The PDK used here is IHP SG13G2 with a modified .lib file: the timing, capacitance and power values were changed, while the .lef, .gds and wire RC files are unchanged. All results below are for the modified .lib, and differ from what the original PDK gives.

===== src/rtl/redmule_exp_packer_if.sv =====
// Minimal HWPE stream interface: one data beat with byte strobes and a
// valid/ready handshake. A beat transfers on a rising edge with valid && ready.
interface hwpe_stream_intf_stream #(
    parameter int unsigned DATA_WIDTH = 32
);
    logic                    valid;
    logic                    ready;
    logic [DATA_WIDTH-1:0]   data;
    logic [DATA_WIDTH/8-1:0] strb;

    modport source (output valid, output data, output strb, input ready);
    modport sink   (input valid, input data, input strb, output ready);
endinterface


===== src/rtl/redmule_exp_packer.sv =====
// Exponent packer: packs one exponent per cycle, LSB lane first, into BEAT_WIDTH-bit
// stream beats. A flush closes a partial beat; a fill register plus an output register absorb stalls.
module redmule_exp_packer #(
    parameter int unsigned EXP_WIDTH  = 8,
    parameter int unsigned BEAT_WIDTH = 512,
    parameter int unsigned CNT_WIDTH  = 16
) (
    input  logic                   clk_i,
    input  logic                   rst_ni,
    input  logic                   clear_i,
    input  logic [EXP_WIDTH-1:0]   exp_i,
    input  logic                   exp_valid_i,
    output logic                   exp_ready_o,
    input  logic                   flush_i,
    hwpe_stream_intf_stream.source stream_o,
    output logic [CNT_WIDTH-1:0]   beats_o,
    output logic                   idle_o
);
    localparam int unsigned EXPS_PER_BEAT = BEAT_WIDTH / EXP_WIDTH;
    localparam int unsigned LANE_W        = (EXPS_PER_BEAT > 1) ? $clog2(EXPS_PER_BEAT) : 1;
    localparam int unsigned STRB_W        = BEAT_WIDTH / 8;
    localparam int unsigned BYTES_PER_EXP = EXP_WIDTH / 8;
    localparam logic [LANE_W:0] FULL_CNT  = (LANE_W + 1)'(EXPS_PER_BEAT);

    logic [BEAT_WIDTH-1:0] fill_q, fill_d;
    logic [LANE_W-1:0]     cnt_q, cnt_d;
    logic                  fill_full_q, fill_full_d;
    logic                  flush_pend_q, flush_pend_d;
    logic                  exp_ready_q, exp_ready_d;
    logic [BEAT_WIDTH-1:0] out_data_q, out_data_d;
    logic [STRB_W-1:0]     out_strb_q, out_strb_d;
    logic                  out_valid_q, out_valid_d;
    logic [CNT_WIDTH-1:0]  beats_q, beats_d;

    logic                  accept;
    logic                  slot_free;
    logic                  flush_req;
    logic [LANE_W:0]       n_fill;
    logic [BEAT_WIDTH-1:0] fill_wr;
    logic [STRB_W-1:0]     part_strb;
    logic                  move;
    logic [BEAT_WIDTH-1:0] move_data;
    logic [STRB_W-1:0]     move_strb;

    always_comb begin
        accept    = exp_valid_i && exp_ready_q;
        slot_free = !out_valid_q || stream_o.ready;
        flush_req = flush_i || flush_pend_q;
        n_fill    = {1'b0, cnt_q} + (LANE_W + 1)'(accept);

        fill_wr = fill_q;
        for (int l = 0; l < int'(EXPS_PER_BEAT); l++) begin
            if (accept && (cnt_q == LANE_W'(l))) begin
                fill_wr[l*EXP_WIDTH +: EXP_WIDTH] = exp_i;
            end
        end

        // Strobe covers exactly the lanes written so far; unused lanes stay zero.
        part_strb = '0;
        for (int s = 0; s < int'(STRB_W); s++) begin
            part_strb[s] = (s < int'(n_fill) * int'(BYTES_PER_EXP));
        end

        fill_d       = fill_q;
        cnt_d        = cnt_q;
        fill_full_d  = fill_full_q;
        flush_pend_d = flush_pend_q;
        out_data_d   = out_data_q;
        out_strb_d   = out_strb_q;
        out_valid_d  = out_valid_q && !stream_o.ready;
        beats_d      = beats_q + CNT_WIDTH'(out_valid_q && stream_o.ready);
        move         = 1'b0;
        move_data    = fill_wr;
        move_strb    = part_strb;

        if (fill_full_q) begin
            // A flush seen while a full beat waits resolves as that full beat.
            if (slot_free) begin
                move        = 1'b1;
                move_data   = fill_q;
                move_strb   = '1;
                fill_d      = '0;
                cnt_d       = '0;
                fill_full_d = 1'b0;
            end
        end else if ((n_fill == FULL_CNT) || (flush_req && (n_fill != '0))) begin
            if (slot_free) begin
                move         = 1'b1;
                fill_d       = '0;
                cnt_d        = '0;
                flush_pend_d = 1'b0;
            end else begin
                fill_d       = fill_wr;
                cnt_d        = n_fill[LANE_W-1:0];
                fill_full_d  = (n_fill == FULL_CNT);
                flush_pend_d = (n_fill != FULL_CNT);
            end
        end else begin
            fill_d       = fill_wr;
            cnt_d        = n_fill[LANE_W-1:0];
            flush_pend_d = 1'b0;
        end

        if (move) begin
            out_data_d  = move_data;
            out_strb_d  = move_strb;
            out_valid_d = 1'b1;
        end

        // Ready also drops for the cycle after any flush so a job boundary is never crossed.
        exp_ready_d = !fill_full_d && !flush_pend_d && !flush_i;

        if (clear_i) begin
            fill_d       = '0;
            cnt_d        = '0;
            fill_full_d  = 1'b0;
            flush_pend_d = 1'b0;
            exp_ready_d  = 1'b1;
            out_data_d   = '0;
            out_strb_d   = '0;
            out_valid_d  = 1'b0;
            beats_d      = '0;
        end
    end

    always_ff @(posedge clk_i or negedge rst_ni) begin
        if (!rst_ni) begin
            fill_q       <= '0;
            cnt_q        <= '0;
            fill_full_q  <= 1'b0;
            flush_pend_q <= 1'b0;
            exp_ready_q  <= 1'b1;
            out_data_q   <= '0;
            out_strb_q   <= '0;
            out_valid_q  <= 1'b0;
            beats_q      <= '0;
        end else begin
            fill_q       <= fill_d;
            cnt_q        <= cnt_d;
            fill_full_q  <= fill_full_d;
            flush_pend_q <= flush_pend_d;
            exp_ready_q  <= exp_ready_d;
            out_data_q   <= out_data_d;
            out_strb_q   <= out_strb_d;
            out_valid_q  <= out_valid_d;
            beats_q      <= beats_d;
        end
    end

    assign stream_o.valid = out_valid_q;
    assign stream_o.data  = out_data_q;
    assign stream_o.strb  = out_strb_q;
    assign exp_ready_o    = exp_ready_q;
    assign beats_o        = beats_q;
    assign idle_o         = (cnt_q == '0) && !fill_full_q && !out_valid_q && !flush_pend_q;
endmodule


===== src/flat_wrapper.sv =====
// flat-port wrapper written by rule: the top's interface ports become plain ports
module redmule_exp_packer_flat 
#(
    parameter int unsigned EXP_WIDTH  = 8,
    parameter int unsigned BEAT_WIDTH = 512,
    parameter int unsigned CNT_WIDTH  = 16
)
  (clk_i, rst_ni, clear_i, exp_i, exp_valid_i, exp_ready_o, flush_i, beats_o, idle_o, stream_o_valid, stream_o_data, stream_o_strb, stream_o_ready);
  hwpe_stream_intf_stream #(.DATA_WIDTH(512)) stream_o_i ();
  input  logic clk_i;
  input  logic rst_ni;
  input  logic clear_i;
  input  logic [EXP_WIDTH-1:0] exp_i;
  input  logic exp_valid_i;
  output logic exp_ready_o;
  input  logic flush_i;
  output logic [CNT_WIDTH-1:0] beats_o;
  output logic idle_o;
  output wire logic [$bits(stream_o_i.valid)-1:0] stream_o_valid;
  output wire logic [$bits(stream_o_i.data)-1:0] stream_o_data;
  output wire logic [$bits(stream_o_i.strb)-1:0] stream_o_strb;
  input wire logic [$bits(stream_o_i.ready)-1:0] stream_o_ready;
  assign stream_o_valid = stream_o_i.valid;
  assign stream_o_data = stream_o_i.data;
  assign stream_o_strb = stream_o_i.strb;
  assign stream_o_i.ready = stream_o_ready;
  redmule_exp_packer #(.EXP_WIDTH(EXP_WIDTH), .BEAT_WIDTH(BEAT_WIDTH), .CNT_WIDTH(CNT_WIDTH)) u_core (.clk_i(clk_i), .rst_ni(rst_ni), .clear_i(clear_i), .exp_i(exp_i), .exp_valid_i(exp_valid_i), .exp_ready_o(exp_ready_o), .flush_i(flush_i), .stream_o(stream_o_i), .beats_o(beats_o), .idle_o(idle_o));
endmodule

===== config.mk =====
export PLATFORM = ihp-sg13g2
export DESIGN_NAME = redmule_exp_packer_flat
export DESIGN_NICKNAME = d
export VERILOG_FILES = /design/src/rtl/redmule_exp_packer_if.sv /design/src/rtl/redmule_exp_packer.sv /design/src/flat_wrapper.sv
export SDC_FILE = /design/constraint.sdc
export NUM_CORES = 2
export LEC_CHECK = 0
export BUFFER_PORTS_ARGS = -buffer_cell sg13g2_buf_2
export CORE_ASPECT_RATIO = 1.2
export CORE_MARGIN = 18
export CORE_UTILIZATION = 54
export CTS_CLUSTER_SIZE = 5
export DETAILED_ROUTE_END_ITERATION = 12
export GPL_TIMING_DRIVEN = 0
export LIB_FILES = /design/modified/sg13g2_stdcell_typ_1p20V_25C.lib
export PLACE_DENSITY = 0.89
export SYNTH_ARGS = -nofsm -noshare
export SYNTH_HDL_FRONTEND = slang
export SYNTH_SLANG_ARGS = --single-unit

===== constraint.sdc =====
create_clock -name clk_i -period 1.8 [get_ports clk_i]
set_input_delay 0 -clock clk_i [delete_from_list [all_inputs] [get_ports clk_i]]
set_output_delay 0 -clock clk_i [all_outputs]
set_load 0.02 [all_outputs]

===== ihp-sg13g2_excerpts/config.mk =====
# Excerpt of ihp-sg13g2/config.mk
# The design's config.mk overrides what is set with ?=.
export DONT_USE_CELLS += \
sg13g2_lgcp_1 \
sg13g2_sighold \
sg13g2_slgcp_1 \
sg13g2_dfrbp_2
export IO_PLACER_V ?= Metal2
export IO_PLACER_H ?= Metal3
export CORE_MARGIN ?= 17.5
export PLACE_DENSITY ?= 0.65
export MIN_ROUTING_LAYER    ?= Metal2
export MAX_ROUTING_LAYER    ?= Metal5

===== ihp-sg13g2_excerpts/tech.lef =====
# Excerpt of ihp-sg13g2/lef/sg13g2_tech.lef
LAYER Metal2
  TYPE ROUTING ;
  DIRECTION VERTICAL ;
  PITCH 0.48 ;
  WIDTH 0.20 ;
END Metal2
LAYER Metal3
  TYPE ROUTING ;
  DIRECTION HORIZONTAL ;
  PITCH 0.42 ;
  WIDTH 0.20 ;
END Metal3
LAYER Metal4
  TYPE ROUTING ;
  DIRECTION VERTICAL ;
  PITCH 0.48 ;
  WIDTH 0.20 ;
END Metal4
LAYER Metal5
  TYPE ROUTING ;
  DIRECTION HORIZONTAL ;
  PITCH 0.42 ;
  WIDTH 0.20 ;
END Metal5
# Excerpt of ihp-sg13g2/lef/sg13g2_stdcell.lef
SITE CoreSite
  CLASS CORE ;
  SIZE 0.48 BY 3.78 ;
END CoreSite

===== ihp-sg13g2_excerpts/setRC.tcl =====
# Excerpt of ihp-sg13g2/setRC.tcl
# Resistance in kohm and capacitance in pF, per um of wire. Final timing uses extracted values instead.
set_layer_rc -layer Metal2 -resistance 2.53519E-03 -capacitance 1.69121E-04
set_layer_rc -layer Metal3 -resistance 1.54329E-03 -capacitance 1.82832E-04
set_layer_rc -layer Metal4 -resistance 6.31424E-04 -capacitance 1.66454E-04
set_layer_rc -layer Metal5 -resistance 6.84051E-04 -capacitance 8.57431E-05
set_wire_rc -signal -resistance 2.07259E-03 -capacitance 1.73072E-04
set_wire_rc -clock -resistance 2.48603E-03 -capacitance 1.44812E-04

===== ihp-sg13g2_excerpts/modified/cells.lib =====
/* modified .lib: these are not the original PDK's values */
/* Excerpt of the modified library that the flow read. Cells: for some kinds of gate, the type with
   the most total area after synthesis. It also covers part of the worst setup path after synthesis.
   Some of that path's arcs have their delay table, with only the index points near the path's slews
   and loads. Where several tables fit an arc's edges, the slowest sets its delay; tables that set
   no delay on this path are left out. The other tables are samples, cut to their first index
   points. Everything else is left out. */
/* /design/modified/sg13g2_stdcell_typ_1p20V_25C.lib (modified) */
library (sg13g2_stdcell_typ_1p20V_25C) {
  delay_model : table_lookup;
  capacitive_load_unit (1,pf);
  leakage_power_unit : "1pW";
  time_unit : "1ns";
  voltage_unit : "1V";
  nom_voltage : 1.2;
  power_lut_template (POWER_7x7ds1) {
    variable_1 : input_transition_time;
    variable_2 : total_output_net_capacitance;
  }
  lu_table_template (TIMING_DELAY_7x7ds1) {
    variable_1 : input_net_transition;
    variable_2 : total_output_net_capacitance;
  }
  power_lut_template (passive_POWER_7x1ds1) {
    variable_1 : input_transition_time;
  }
  cell (sg13g2_a21o_1) {
    area : 12.7008;
    cell_leakage_power : 90.2287;
    pin (X) {
      direction : "output";
      function : "((A1*A2)+B1)";
      internal_power () {
        related_pin : "B1";
        rise_power (POWER_7x7ds1) {
          index_1 ("0.0186, 0.0966");
          index_2 ("0.001, 0.0234, 0.039");
          values ( \
            "0.00368472, 0.00393006, 0.00393091", \
            "0.00347482, 0.00368303, 0.00376209" \
          );
        }
      }
    }
    pin (A1) {
      direction : "input";
      capacitance : 0.00225559;
    }
    pin (A2) {
      direction : "input";
      capacitance : 0.00233009;
    }
    pin (B1) {
      direction : "input";
      capacitance : 0.00218425;
    }
  }
  cell (sg13g2_a221oi_1) {
    area : 14.5152;
    pin (Y) {
      direction : "output";
      function : "!((A1*A2)+(B1*B2)+C1)";
      timing () {
        related_pin : "B2";
        timing_sense : negative_unate;
        timing_type : combinational;
        when : "(A1 * !A2 * B1 * !C1)";
        cell_rise (TIMING_DELAY_7x7ds1) {
          index_1 ("0.0186, 0.0966");
          index_2 ("0.001, 0.0234");
          values ( \
            "0.0901622, 0.257796", \
            "0.114464, 0.283576" \
          );
        }
      }
    }
    pin (A1) {
      direction : "input";
      capacitance : 0.00246224;
    }
    pin (A2) {
      direction : "input";
      capacitance : 0.00249205;
    }
    pin (B1) {
      direction : "input";
      capacitance : 0.00242736;
    }
    pin (B2) {
      direction : "input";
      capacitance : 0.00250709;
    }
    pin (C1) {
      direction : "input";
      capacitance : 0.0023704;
    }
  }
  cell (sg13g2_and2_1) {
    area : 9.072;
    cell_leakage_power : 92.1987;
    pin (X) {
      direction : "output";
      function : "(A*B)";
    }
    pin (A) {
      direction : "input";
      capacitance : 0.00289852;
    }
    pin (B) {
      direction : "input";
      capacitance : 0.00289118;
    }
  }
  cell (sg13g2_and2_2) {
    area : 10.8864;
    pin (X) {
      direction : "output";
      function : "(A*B)";
      timing () {
        related_pin : "B";
        timing_sense : positive_unate;
        timing_type : combinational;
        cell_rise (TIMING_DELAY_7x7ds1) {
          index_1 ("0.0186, 0.0966");
          index_2 ("0.001, 0.0468, 0.078");
          values ( \
            "0.0777435, 0.147796, 0.187421", \
            "0.107987, 0.178675, 0.218349" \
          );
        }
      }
    }
    pin (A) {
      direction : "input";
      capacitance : 0.00289405;
    }
    pin (B) {
      direction : "input";
      capacitance : 0.00291067;
    }
  }
  cell (sg13g2_buf_8) {
    area : 23.5872;
    cell_leakage_power : 387.906;
    pin (X) {
      direction : "output";
      function : "A";
      timing () {
        related_pin : "A";
        timing_sense : positive_unate;
        timing_type : combinational;
        cell_rise (TIMING_DELAY_7x7ds1) {
          index_1 ("0.0186, 0.0966");
          index_2 ("0.001, 0.1872");
          values ( \
            "0.0608987, 0.140295", \
            "0.10211, 0.182788" \
          );
        }
      }
    }
    pin (A) {
      direction : "input";
      capacitance : 0.0071096;
    }
  }
  cell (sg13g2_dfrbpq_1) {
    area : 48.9888;
    cell_leakage_power : 260.363;
    pin (Q) {
      direction : "output";
      function : "IQ";
      timing () {
        related_pin : "CLK";
        timing_sense : non_unate;
        timing_type : rising_edge;
        cell_rise (TIMING_DELAY_7x7ds1) {
          index_1 ("0.0186, 0.0966");
          index_2 ("0.001, 0.0234, 0.039");
          values ( \
            "0.181322, 0.257005, 0.307252", \
            "0.224904, 0.301254, 0.351635" \
          );
        }
      }
    }
    pin (CLK) {
      direction : "input";
      capacitance : 0.0026035;
      internal_power () {
        rise_power (passive_POWER_7x1ds1) {
          index_1 ("0.0186, 0.0966");
          values ( \
            "0.00817463, 0.00788877" \
          );
        }
      }
    }
    pin (D) {
      direction : "input";
      capacitance : 0.00133444;
    }
    pin (RESET_B) {
      direction : "input";
      capacitance : 0.00478146;
    }
    ff (IQ,IQN) {
      clear : "RESET_B'";
      clocked_on : "CLK";
      next_state : "D";
    }
  }
  cell (sg13g2_inv_1) {
    area : 5.4432;
    cell_leakage_power : 32.7617;
    pin (Y) {
      direction : "output";
      function : "!(A)";
      timing () {
        related_pin : "A";
        timing_sense : negative_unate;
        timing_type : combinational;
        cell_rise (TIMING_DELAY_7x7ds1) {
          index_1 ("0.0186, 0.0966");
          index_2 ("0.001, 0.0234");
          values ( \
            "0.0263228, 0.108668", \
            "0.0509868, 0.163045" \
          );
        }
      }
    }
    pin (A) {
      direction : "input";
      capacitance : 0.00309685;
    }
  }
  cell (sg13g2_mux2_1) {
    area : 18.144;
    cell_leakage_power : 160.12;
    pin (X) {
      direction : "output";
      function : "(!S*A0)+(S*A1)";
      timing () {
        related_pin : "S";
        timing_sense : negative_unate;
        timing_type : combinational;
        when : "(A0 * !A1)";
        cell_fall (TIMING_DELAY_7x7ds1) {
          index_1 ("0.0186, 0.0966");
          index_2 ("0.001, 0.0234");
          values ( \
            "0.11643, 0.171935", \
            "0.144473, 0.199917" \
          );
        }
      }
      internal_power () {
        related_pin : "S";
        rise_power (POWER_7x7ds1) {
          index_1 ("0.0186, 0.0966");
          index_2 ("0.001, 0.0234");
          values ( \
            "0.0103475, 0.0107814", \
            "0.0102434, 0.0106553" \
          );
        }
      }
    }
    pin (A0) {
      direction : "input";
      capacitance : 0.00272494;
    }
    pin (A1) {
      direction : "input";
      capacitance : 0.00282692;
    }
    pin (S) {
      direction : "input";
      capacitance : 0.0049493;
    }
  }
  cell (sg13g2_nand2_1) {
    area : 7.2576;
    cell_leakage_power : 73.9335;
    pin (Y) {
      direction : "output";
      function : "!(A*B)";
    }
    pin (A) {
      direction : "input";
      capacitance : 0.00291479;
    }
    pin (B) {
      direction : "input";
      capacitance : 0.0030079;
    }
  }
  cell (sg13g2_nand4_1) {
    area : 10.8864;
    pin (Y) {
      direction : "output";
      function : "!(A*B*C*D)";
      timing () {
        related_pin : "C";
        timing_sense : negative_unate;
        timing_type : combinational;
        cell_fall (TIMING_DELAY_7x7ds1) {
          index_1 ("0.0186, 0.0966, 0.174");
          index_2 ("0.001, 0.0234");
          values ( \
            "0.0776059, 0.251972", \
            "0.102743, 0.28136", \
            "0.120308, 0.306907" \
          );
        }
      }
    }
    pin (A) {
      direction : "input";
      capacitance : 0.00289974;
    }
    pin (B) {
      direction : "input";
      capacitance : 0.00304044;
    }
    pin (C) {
      direction : "input";
      capacitance : 0.00305936;
    }
    pin (D) {
      direction : "input";
      capacitance : 0.00302933;
    }
  }
  cell (sg13g2_nor2_2) {
    area : 10.8864;
    cell_leakage_power : 131.03;
    pin (Y) {
      direction : "output";
      function : "!(A+B)";
      timing () {
        related_pin : "A";
        timing_sense : negative_unate;
        timing_type : combinational;
        cell_rise (TIMING_DELAY_7x7ds1) {
          index_1 ("0.0186, 0.0966, 0.174");
          index_2 ("0.001, 0.0234");
          values ( \
            "0.0421522, 0.113637", \
            "0.0671191, 0.146481", \
            "0.0798117, 0.171981" \
          );
        }
      }
    }
    pin (A) {
      direction : "input";
      capacitance : 0.00580332;
    }
    pin (B) {
      direction : "input";
      capacitance : 0.00560432;
    }
  }
  cell (sg13g2_o21ai_1) {
    area : 9.072;
    cell_leakage_power : 105.111;
    pin (Y) {
      direction : "output";
      function : "!((A1+A2)*B1)";
      timing () {
        related_pin : "A1";
        timing_sense : negative_unate;
        timing_type : combinational;
        cell_rise (TIMING_DELAY_7x7ds1) {
          index_1 ("0.0186, 0.0966");
          index_2 ("0.001, 0.0234");
          values ( \
            "0.0655047, 0.219154", \
            "0.0934413, 0.250911" \
          );
        }
      }
    }
    pin (A1) {
      direction : "input";
      capacitance : 0.0028321;
    }
    pin (A2) {
      direction : "input";
      capacitance : 0.0028061;
    }
    pin (B1) {
      direction : "input";
      capacitance : 0.00269609;
    }
  }
  cell (sg13g2_or2_1) {
    area : 9.072;
    cell_leakage_power : 83.8734;
    pin (X) {
      direction : "output";
      function : "(A+B)";
    }
    pin (A) {
      direction : "input";
      capacitance : 0.00222187;
    }
    pin (B) {
      direction : "input";
      capacitance : 0.00206741;
    }
  }
  cell (sg13g2_or3_1) {
    area : 12.7008;
    pin (X) {
      direction : "output";
      function : "(A+B+C)";
      timing () {
        related_pin : "B";
        timing_sense : positive_unate;
        timing_type : combinational;
        cell_rise (TIMING_DELAY_7x7ds1) {
          index_1 ("0.0186, 0.0966");
          index_2 ("0.001, 0.0234");
          values ( \
            "0.0526492, 0.109355", \
            "0.0857182, 0.142954" \
          );
        }
      }
    }
    pin (A) {
      direction : "input";
      capacitance : 0.00233481;
    }
    pin (B) {
      direction : "input";
      capacitance : 0.00227487;
    }
    pin (C) {
      direction : "input";
      capacitance : 0.00216277;
    }
  }
  cell (sg13g2_xnor2_1) {
    area : 14.5152;
    cell_leakage_power : 99.3312;
    pin (Y) {
      direction : "output";
      function : "!(A^B)";
      timing () {
        related_pin : "A";
        timing_sense : non_unate;
        timing_type : combinational;
        cell_rise (TIMING_DELAY_7x7ds1) {
          index_1 ("0.0186, 0.0966, 0.174");
          index_2 ("0.001, 0.0234, 0.039");
          values ( \
            "0.0641874, 0.21997, 0.326089", \
            "0.0966866, 0.257928, 0.364477", \
            "0.116876, 0.290713, 0.398183" \
          );
        }
      }
    }
    pin (A) {
      direction : "input";
      capacitance : 0.004385;
    }
    pin (B) {
      direction : "input";
      capacitance : 0.00396888;
    }
  }
}

(results with the modified .lib)
# Word-level counts from Yosys, hierarchy flattened

Index checks and enable logic that the tools add are counted.

Muxes and demuxes: 98
Magnitude comparators: 64
Reductions and logical operators: 86
Eq/ne operators: 66
Add/sub/neg operators: 2

Operators with widths:

| kind                                                                         | count |
|---|---|
| 512-bit two-way mux                                                          | 9 |
| 8-bit two-way mux                                                            | 64 |
| 64-bit two-way mux                                                           | 4 |
| 6-bit by 7-bit less-than comparator with 1-bit output (first input constant) | 32 |
| 6-bit == test (second input constant)                                        | 32 |
| 5-bit by 7-bit less-than comparator with 1-bit output (first input constant) | 16 |
| 6-bit by 5-bit == test with 1-bit output (second input constant)             | 16 |
| 1-bit logical AND                                                            | 73 |
| 4-bit by 7-bit less-than comparator with 1-bit output (first input constant) | 8 |
| 6-bit by 4-bit == test with 1-bit output (second input constant)             | 8 |
| 6-bit two-way mux                                                            | 5 |
| 3-bit by 7-bit less-than comparator with 1-bit output (first input constant) | 4 |
| 6-bit by 3-bit == test with 1-bit output (second input constant)             | 4 |
| 16-bit by 1-bit adder with 16-bit output                                     | 1 |
| 16-bit two-way mux                                                           | 1 |
| 1-bit two-way mux                                                            | 15 |
| 1-bit by 7-bit less-than comparator with 1-bit output (first input constant) | 2 |
| 2-bit by 7-bit less-than comparator with 1-bit output (first input constant) | 2 |
| 6-bit by 2-bit == test with 1-bit output (second input constant)             | 2 |
| 6-bit by 1-bit adder with 7-bit output                                       | 1 |
| 7-bit == test (second input constant)                                        | 1 |
| 1-bit logical NOT                                                            | 7 |
| 7-bit inequality test (second input constant)                                | 1 |
| 7-bit nonzero test                                                           | 1 |
| other kinds (5)                                                              | 7 |

Register bits: 1114
Input bits: 14
Output and inout bits: 595

# Longest topological paths before layout

Depth after elaboration: 11
Gate-level depth with buffers: 14
Mapped depth without buffers: 6

# Least setup slack after synthesis

OpenSTA, ideal clock, no wires.

Kind: register to register
From: reg u_core.cnt_q[5]
To: reg u_core.out_data_q[128], in the netlist u_core.stream_o.data[128]
Path buffers: 8
Stages on the path, launching flop included: 14
Path slack: 152 ps
Data required time: 1661 ps
Data arrival time: 1509 ps
Setup time: 139 ps
Period minus slack after synthesis: 1648 ps
Path through: dfrbpq_1 -> buf_16 -> and2_2 -> buf_16 -> nand4_1 -> buf_4 -> a221oi_1 -> buf_2 -> buf_16 -> or3_1 -> buf_8 -> buf_16 -> buf_4 -> mux2_1

Cells in the longest elaborated chain, start to end: 7
Elaborated cells on any way between the ends: 15
Classes of those cells: add/sub: 1; eq/ne: 2; mux: 7; reduce/logical: 5

RTL lines:

| what                                                                                               | line                                                | text |
|---|---|---|
| start, declared                                                                                    | redmule_exp_packer.sv:26                            | `logic [LANE_W-1:0] cnt_q, cnt_d;` |
| start signal, assigned                                                                             | redmule_exp_packer.sv:139                           | `cnt_q <= cnt_d;` |
| 6-bit by 1-bit adder with 7-bit output or 6-bit by 5-bit == test with 1-bit output (tied branches) | redmule_exp_packer.sv:49, redmule_exp_packer.sv:53  |  |
| 7-bit nonzero test or 1-bit logical AND (tied branches)                                            | redmule_exp_packer.sv:86, redmule_exp_packer.sv:53  |  |
| 1-bit logical AND or 8-bit two-way mux (tied branches)                                             | redmule_exp_packer.sv:86, redmule_exp_packer.sv:53  |  |
| 1-bit logical OR or 512-bit two-way mux (tied branches)                                            | redmule_exp_packer.sv:86, redmule_exp_packer.sv:78  |  |
| 1-bit two-way mux or 512-bit two-way mux (tied branches)                                           | redmule_exp_packer.sv:86, redmule_exp_packer.sv:76  |  |
| 1-bit two-way mux or 512-bit two-way mux (tied branches)                                           | redmule_exp_packer.sv:76, redmule_exp_packer.sv:104 |  |
| 2-bit nonzero test (no source line) or 512-bit two-way mux (tied branches)                         | -                                                   |  |
| end signal, assigned                                                                               | redmule_exp_packer.sv:143                           | `out_data_q <= out_data_d;` |
| end, declared                                                                                      | redmule_exp_packer.sv:30                            | `logic [BEAT_WIDTH-1:0] out_data_q, out_data_d;` |

Parallel ways exist; a longest one is shown, timed or not. The select of a mux whose other input is x is not followed.
A chain may end at the register's enable or synchronous reset.

# Worst setup path in the final report

From: reg u_core.cnt_q[1]
To: reg u_core.fill_q[124]

Cells in the longest elaborated chain, start to end: 7
Elaborated cells on any way between the ends: 12
Classes of those cells: add/sub: 1; eq/ne: 2; mux: 5; reduce/logical: 4

RTL lines:

| what                                                                                               | line                                               | text |
|---|---|---|
| 6-bit by 1-bit adder with 7-bit output or 6-bit by 4-bit == test with 1-bit output (tied branches) | redmule_exp_packer.sv:49, redmule_exp_packer.sv:53 |  |
| 7-bit nonzero test or 1-bit logical AND (tied branches)                                            | redmule_exp_packer.sv:86, redmule_exp_packer.sv:53 |  |
| 1-bit logical AND or 8-bit two-way mux (tied branches)                                             | redmule_exp_packer.sv:86, redmule_exp_packer.sv:53 |  |
| 1-bit logical OR or 512-bit two-way mux (tied branches)                                            | redmule_exp_packer.sv:86, redmule_exp_packer.sv:87 |  |
| 512-bit two-way mux *                                                                              | redmule_exp_packer.sv:86                           | `end else if ((n_fill == FULL_CNT) \|\| (flush_req && (n_fill != '0))) begin` |
| 512-bit two-way mux *                                                                              | redmule_exp_packer.sv:76                           | `if (fill_full_q) begin` |
| 512-bit two-way mux *                                                                              | redmule_exp_packer.sv:113                          | `if (clear_i) begin` |
| end signal, assigned                                                                               | redmule_exp_packer.sv:138                          | `fill_q <= fill_d;` |
| end, declared                                                                                      | redmule_exp_packer.sv:25                           | `logic [BEAT_WIDTH-1:0] fill_q, fill_d;` |

Every way passes the cells marked *; elsewhere a longest branch is shown, timed or not.

# Cells and area after synthesis, for the excerpt's cell types

Cells by type:

| library cell                  | count | total area (um^2) |
|---|---|---|
| dfrbpq_1                      | 1114  | 54573.5 |
| mux2_1                        | 510   | 9253.4 |
| a21o_1                        | 512   | 6502.8 |
| o21ai_1                       | 654   | 5933.1 |
| nand2_1                       | 635   | 4608.6 |
| and2_1                        | 505   | 4581.4 |
| buf_8                         | 184   | 4340.0 |
| nor2_2                        | 62    | 675.0 |
| nand4_1                       | 61    | 664.1 |
| inv_1                         | 50    | 272.2 |
| xnor2_1                       | 11    | 159.7 |
| or2_1                         | 8     | 72.6 |
| a221oi_1                      | 4     | 58.1 |
| or3_1                         | 2     | 25.4 |
| and2_2                        | 1     | 10.9 |
| types not in the excerpt (21) | 1203  | 11966.5 |
| all cells                     | 5516  | 103697.1 |

# Cell delays on the worst setup path before layout

OpenSTA, ideal clock, no wires.

Kind: register to register
Clock arrival at the launching flip-flop: 0.0000 ns

Arcs:

| library cell | arc      | edges        | input slew (ns) | load (pF) | arc delay (ns) |
|---|---|---|---|---|---|
| dfrbpq_1     | CLK to Q | rise to rise | 0.0000          | 0.0144    | 0.2161 |
| buf_16       | A to X   | rise to rise | 0.0795          | 0.0274    | 0.0988 |
| and2_2       | B to X   | rise to rise | 0.0258          | 0.0144    | 0.1010 |
| buf_16       | A to X   | rise to rise | 0.0429          | 0.0314    | 0.0804 |
| nand4_1      | C to Y   | rise to fall | 0.0250          | 0.0029    | 0.0948 |
| buf_4        | A to X   | fall to fall | 0.0737          | 0.0162    | 0.1085 |
| a221oi_1     | B2 to Y  | fall to rise | 0.0319          | 0.0022    | 0.1034 |
| buf_2        | A to X   | rise to rise | 0.0825          | 0.0174    | 0.1222 |
| buf_16       | A to X   | rise to rise | 0.0533          | 0.0551    | 0.0910 |
| or3_1        | B to X   | rise to rise | 0.0317          | 0.0072    | 0.0740 |
| buf_8        | A to X   | rise to rise | 0.0361          | 0.0248    | 0.0803 |
| buf_16       | A to X   | rise to rise | 0.0290          | 0.0443    | 0.0759 |
| buf_4        | A to X   | rise to rise | 0.0277          | 0.0500    | 0.1262 |
| mux2_1       | S to X   | rise to fall | 0.0717          | 0.0013    | 0.1364 |

Data arrival time: 1.5090 ns
Data required time: 1.6605 ns
Path slack: 0.1516 ns

(results with the modified .lib)
==> results by group <==
Timing
  • Rel. slew slack: 0.737
  • Max-fanout violation count: 2
  • Worst Tran Pin Value: 0.659 ns
  • RSZ-0062 raised after global routing: yes
  • Setup WS post-layout: -0.294 ns
  • Max-slew violations: 0
  • Final setup skew: 0.0171 ns
  • Clock period minus worst slack: roughly 2.1 ns
  • Final setup fails: 1,086
  • Final worst path period share: 1.16
  • Peak Freq: around 0.48 GHz
  • Setup TNS Final: -140.43 ns
  • Fin. Hold Viols: 0

Routing
  • Number of DRC markers in iteration 0: about 7,500
  • Vias per std cell: 7.91
  • Metal2 Routed Length: 161,000 um
  • Routed length on Metal3: 145,000 um
  • DRC Markers: 0
  • TritonRoute pass-1 iters: 7
  • DRT antenna net count: 0
  • Via count: 57,173
  • Metal4 WL: 68,000 um
  • Wire per inst: 52.0 um
  • WL final: between 300,000 and 400,000 um

Critical path
  • Startpoint Class: flip-flop
  • Critical R2R Launch: u_core.cnt_q[1]$_DFFE_PN0P_
  • R2R cell count: 14
  • Critical path type: flip-flop to flip-flop
  • Setup slack, reg-to-reg: -0.29 ns
  • Setup crit end kind: flip-flop
  • Reg2reg end: u_core.fill_q[124]$_DFFE_PN0P_
  • Max FO, Critical Path: 8
  • Crit path DAT: ~2.4 ns
  • Required @ worst endpoint: about 2.1 ns

Clock tree
  • CTS Buffer Depth: 4
  • Clock root buffer: buf_16
  • H-tree levels: 5
  • CTS Buf Count: roughly 270
  • Skew-Pair Late Insertion Delay: 0.48 ns
  • Clock slew at reported path FFs: around 0.030 ns
  • CTS tree: built
  • Num Clock Sinks: between 1,000 and 1,500

Min path
  • Hold Path End: u_core.fill_q[343]$_DFFE_PN0P_
  • Hold crit path type: input port to flip-flop
  • Worst hold stages: 4
  • Hold path start: exp_i[7]

Synthesis
  • Top-area cell type share of the netlist area: 0.526
  • Seq/Total Area, Yosys: 0.526
  • FF+latch count, synth: ~1,100
  • Synthesized Nets: approximately 5,500
  • Mean Syn Cell Area: 18.8 um^2
  • Main synth FF type: dfrbpq_1
  • Mapped cell area: slightly above 100,000 um^2
  • Post-synth top area cell: dfrbpq_1
  • Yosys warnings: 1
  • Ranking of synthesized cells by area: dfrbpq_1, mux2_1, a21o_1
  • Synthesized instance count: between 5,000 and 6,000
  • Netlist cell types: 36

Power and ir drop
  • Switching Share: 0.224
  • P per Cell Area: 387 nW/um^2
  • Sequential power share: 0.465
  • Clock power share: 0.447
  • Internal Power: 41.5 mW
  • Leakage: 3390 nW
  • Design Power: roughly 53 mW
  • Combinational share of power: 0.087
  • Maximum VDD drop: 16.6 mV
  • Net Switching: roughly 12 mW

Floorplanning
  • Boundary pin count: between 600 and 700
  • Starting Density: 0.545
  • Die area: about 230,000 um^2
  • Row count: 126
  • # Taps: 0
  • Die height: around 520 um
  • Die X: ~440 um
  • Core ar.: 190,000 um^2

Flow run
  • Max_cap viols: 0

Global routing
  • Tot GR Track Use: 0.180
  • Global route overflow: 0
  • Largest net degree at the start of global routing: 17
  • First-pass GRT wire length: 450,000 um
  • Number of global-route vias before repair: ~50,000
  • Initial antenna violation count: 1

Placed design
  • Port bufs: approximately 600
  • DP Wirelength: 227,000 um
  • Routability Congestion: 0.560

Outcome
  • Failing checks: max-fanout violations, negative setup slack
  • Outcome: complete, but fails checks

Cells and area
  • Synthesis-to-finish area growth: 33.3%
  • Layout fillers: 6,486
  • Share of layout cells above drive strength 1: 0.282
  • Layout Nets: 7,236
## layout make-up
type / instances / area [um^2] / area share
Buffer: 572 / 10800 / 0.0783
Inverter: 50 / 274 / 0.00198
Clock inverter: 1 / 5.44 / 0.0000394
Antenna cell: 2 / 10.9 / 0.0000788
Timing Repair Buffer: 1500 / 19300 / 0.139
Sequential cell: 1114 / 54600 / 0.395
Clock buffer: 273 / 12400 / 0.0896
Multi-Input combinational cell: 3712 / 40900 / 0.296
## synth_stat cells (3+ instances only)
cell         n
dfrbpq_1  1114
nor3_1      16
a22oi_1     34
nor4_2       5
nor2b_1     11
buf_2      128
a21o_1     512
buf_16      20
nand2_1    635
mux2_1     510
and2_1     505
o21ai_1    654
inv_1       50
nand3_1     12
nor2_2      62
or2_1        8
a221oi_1     4
buf_1      199
a21oi_1     76
xor2_1       8
nand3b_1     3
buf_8      184
nand2b_1   497
xnor2_1     11
buf_4      109
nor4_1       3
nand4_1     61
nor2_1      73
## repair_timing
action / in CTS / in global routing
pin swaps: 258 / 300
setup endpoints to repair: 1094 / 1091
resized for setup: 515 / 910
hold buffers: 26 / 0
setup buffers: 160 / 173
hold endpoints to repair: 50 / 0
## cells by family (layout without fill, tap and decap cells)
logic type,Yosys count,count (layout),synth area share
buf+inv,690,2396,0.0936
mux,510,510,0.0892
compound gates,1280,1280,0.131
flops,1114,1114,0.526
xor+xnor,19,19,0.00266
simple gates,1903,1903,0.158
other cells,0,2,0
## state kept, by name (all words and copies together) (netlist names)
| name | cells |
|---|---|
| u_core.flush_pend_q | 1 |
| u_core.stream_o.strb | 64 |
| u_core.fill_q | 512 |
| u_core.beats_o | 16 |
| u_core.fill_full_q | 1 |
| u_core.cnt_q | 6 |
| u_core.exp_ready_o | 1 |
| u_core.stream_o.data | 512 |
| u_core.stream_o.valid | 1 |
## cell usage in the layout (no fill, tap or decap), types with 2 or more instances in the layout
master / instances
xor2_1: 8
a21o_1: 512
xnor2_1: 11
nor4_2: 6
dlygate4sd3_1: 26
nor2b_2: 9
dfrbpq_1: 1107
dfrbpq_2: 7
nand3_1: 12
nor3_2: 5
nor2_1: 60
buf_16: 532
buf_4: 117
nand2b_2: 6
nand2_1: 295
inv_1: 50
nand2b_1: 492
o21ai_1: 654
nor4_1: 2
a22oi_1: 34
nand2_2: 341
or3_1: 2
and2_2: 2
nor2b_1: 4
a21oi_2: 15
nand4_1: 61
nand3b_1: 3
nor2_2: 75
buf_8: 167
antennanp: 2
nor3_1: 13
a221oi_1: 4
or2_1: 8
buf_2: 754
a21oi_1: 61
buf_1: 749
and2_1: 504
mux2_1: 510
## power by group through the flow
stage	Clock, mW	Sequential [mW]	Combinational, mW
final	23.9	24.9	4.67
after global routing	24.5	24.9	4.77
after detailed placement	0	25.1	2.97
after floorplan	0	25.1	1.47
after CTS	22.9	24.9	3.39
after global placement	0	26.1	2.57
## worst max-delay path, cell delays in order (launching register included)
cell and delay [ns]:
dfrbpq_2 0.27, and2_1 0.13, buf_8 0.09, nand4_1 0.10, buf_4 0.13, a221oi_1 0.14, buf_2 0.16, buf_16 0.11
buf_1 0.11, buf_8 0.12, buf_16 0.09, o21ai_1 0.08, buf_4 0.14, a22oi_1 0.13, inv_1 0.12
## per-layer routing
| layer | global-route usage | part of all wire |
|---|---|---|
| Metal2 | 0.428 | 0.43 |
| Metal3 | 0.262 | 0.39 |
| Metal4 | 0.0486 | 0.18 |
| Metal5 | 0.000904 | 0.0046 |
## worst max-delay path by stage
stage / startpoint / to / slack (ns) / depth (start not counted)
after floorplan: u_core.cnt_q[5]$_DFFE_PN0P_ / u_core.stream_o.data[128]$_DFFE_PN0P_ / 0.15 / 13
after global placement: rst_ni / u_core.stream_o.data[209]$_DFFE_PN0P_ / -13.00 / 1
after detailed placement: u_core.cnt_q[5]$_DFFE_PN0P_ / u_core.fill_q[92]$_DFFE_PN0P_ / -1.71 / 18
after CTS: u_core.cnt_q[1]$_DFFE_PN0P_ / u_core.fill_q[296]$_DFFE_PN0P_ / -0.10 / 16
after global routing: u_core.cnt_q[1]$_DFFE_PN0P_ / u_core.fill_q[124]$_DFFE_PN0P_ / -0.34 / 14
final: u_core.cnt_q[1]$_DFFE_PN0P_ / u_core.fill_q[124]$_DFFE_PN0P_ / -0.29 / 14
## stage by stage
| stage | util | cell area, um^2 | setup slack (ns) | cells | hold WS (ns) |
|---|---|---|---|---|---|
| after floorplan | - | 104000 | 0.152 | 5516 | 0.113 |
| after global routing | 0.727 | 138000 | -0.343 | 7222 | 0.0263 |
| after global placement | 0.574 | 109000 | -13.00 | 6113 | 0.242 |
| after CTS | 0.678 | 129000 | -0.100 | 7064 | 0.00476 |
| after detailed placement | 0.595 | 113000 | -1.71 | 6663 | 0.272 |
| final | 0.727 | 138000 | -0.294 | 7224 | 0.0831 |
No activity file was read; power rests on OpenSTA's default activity.
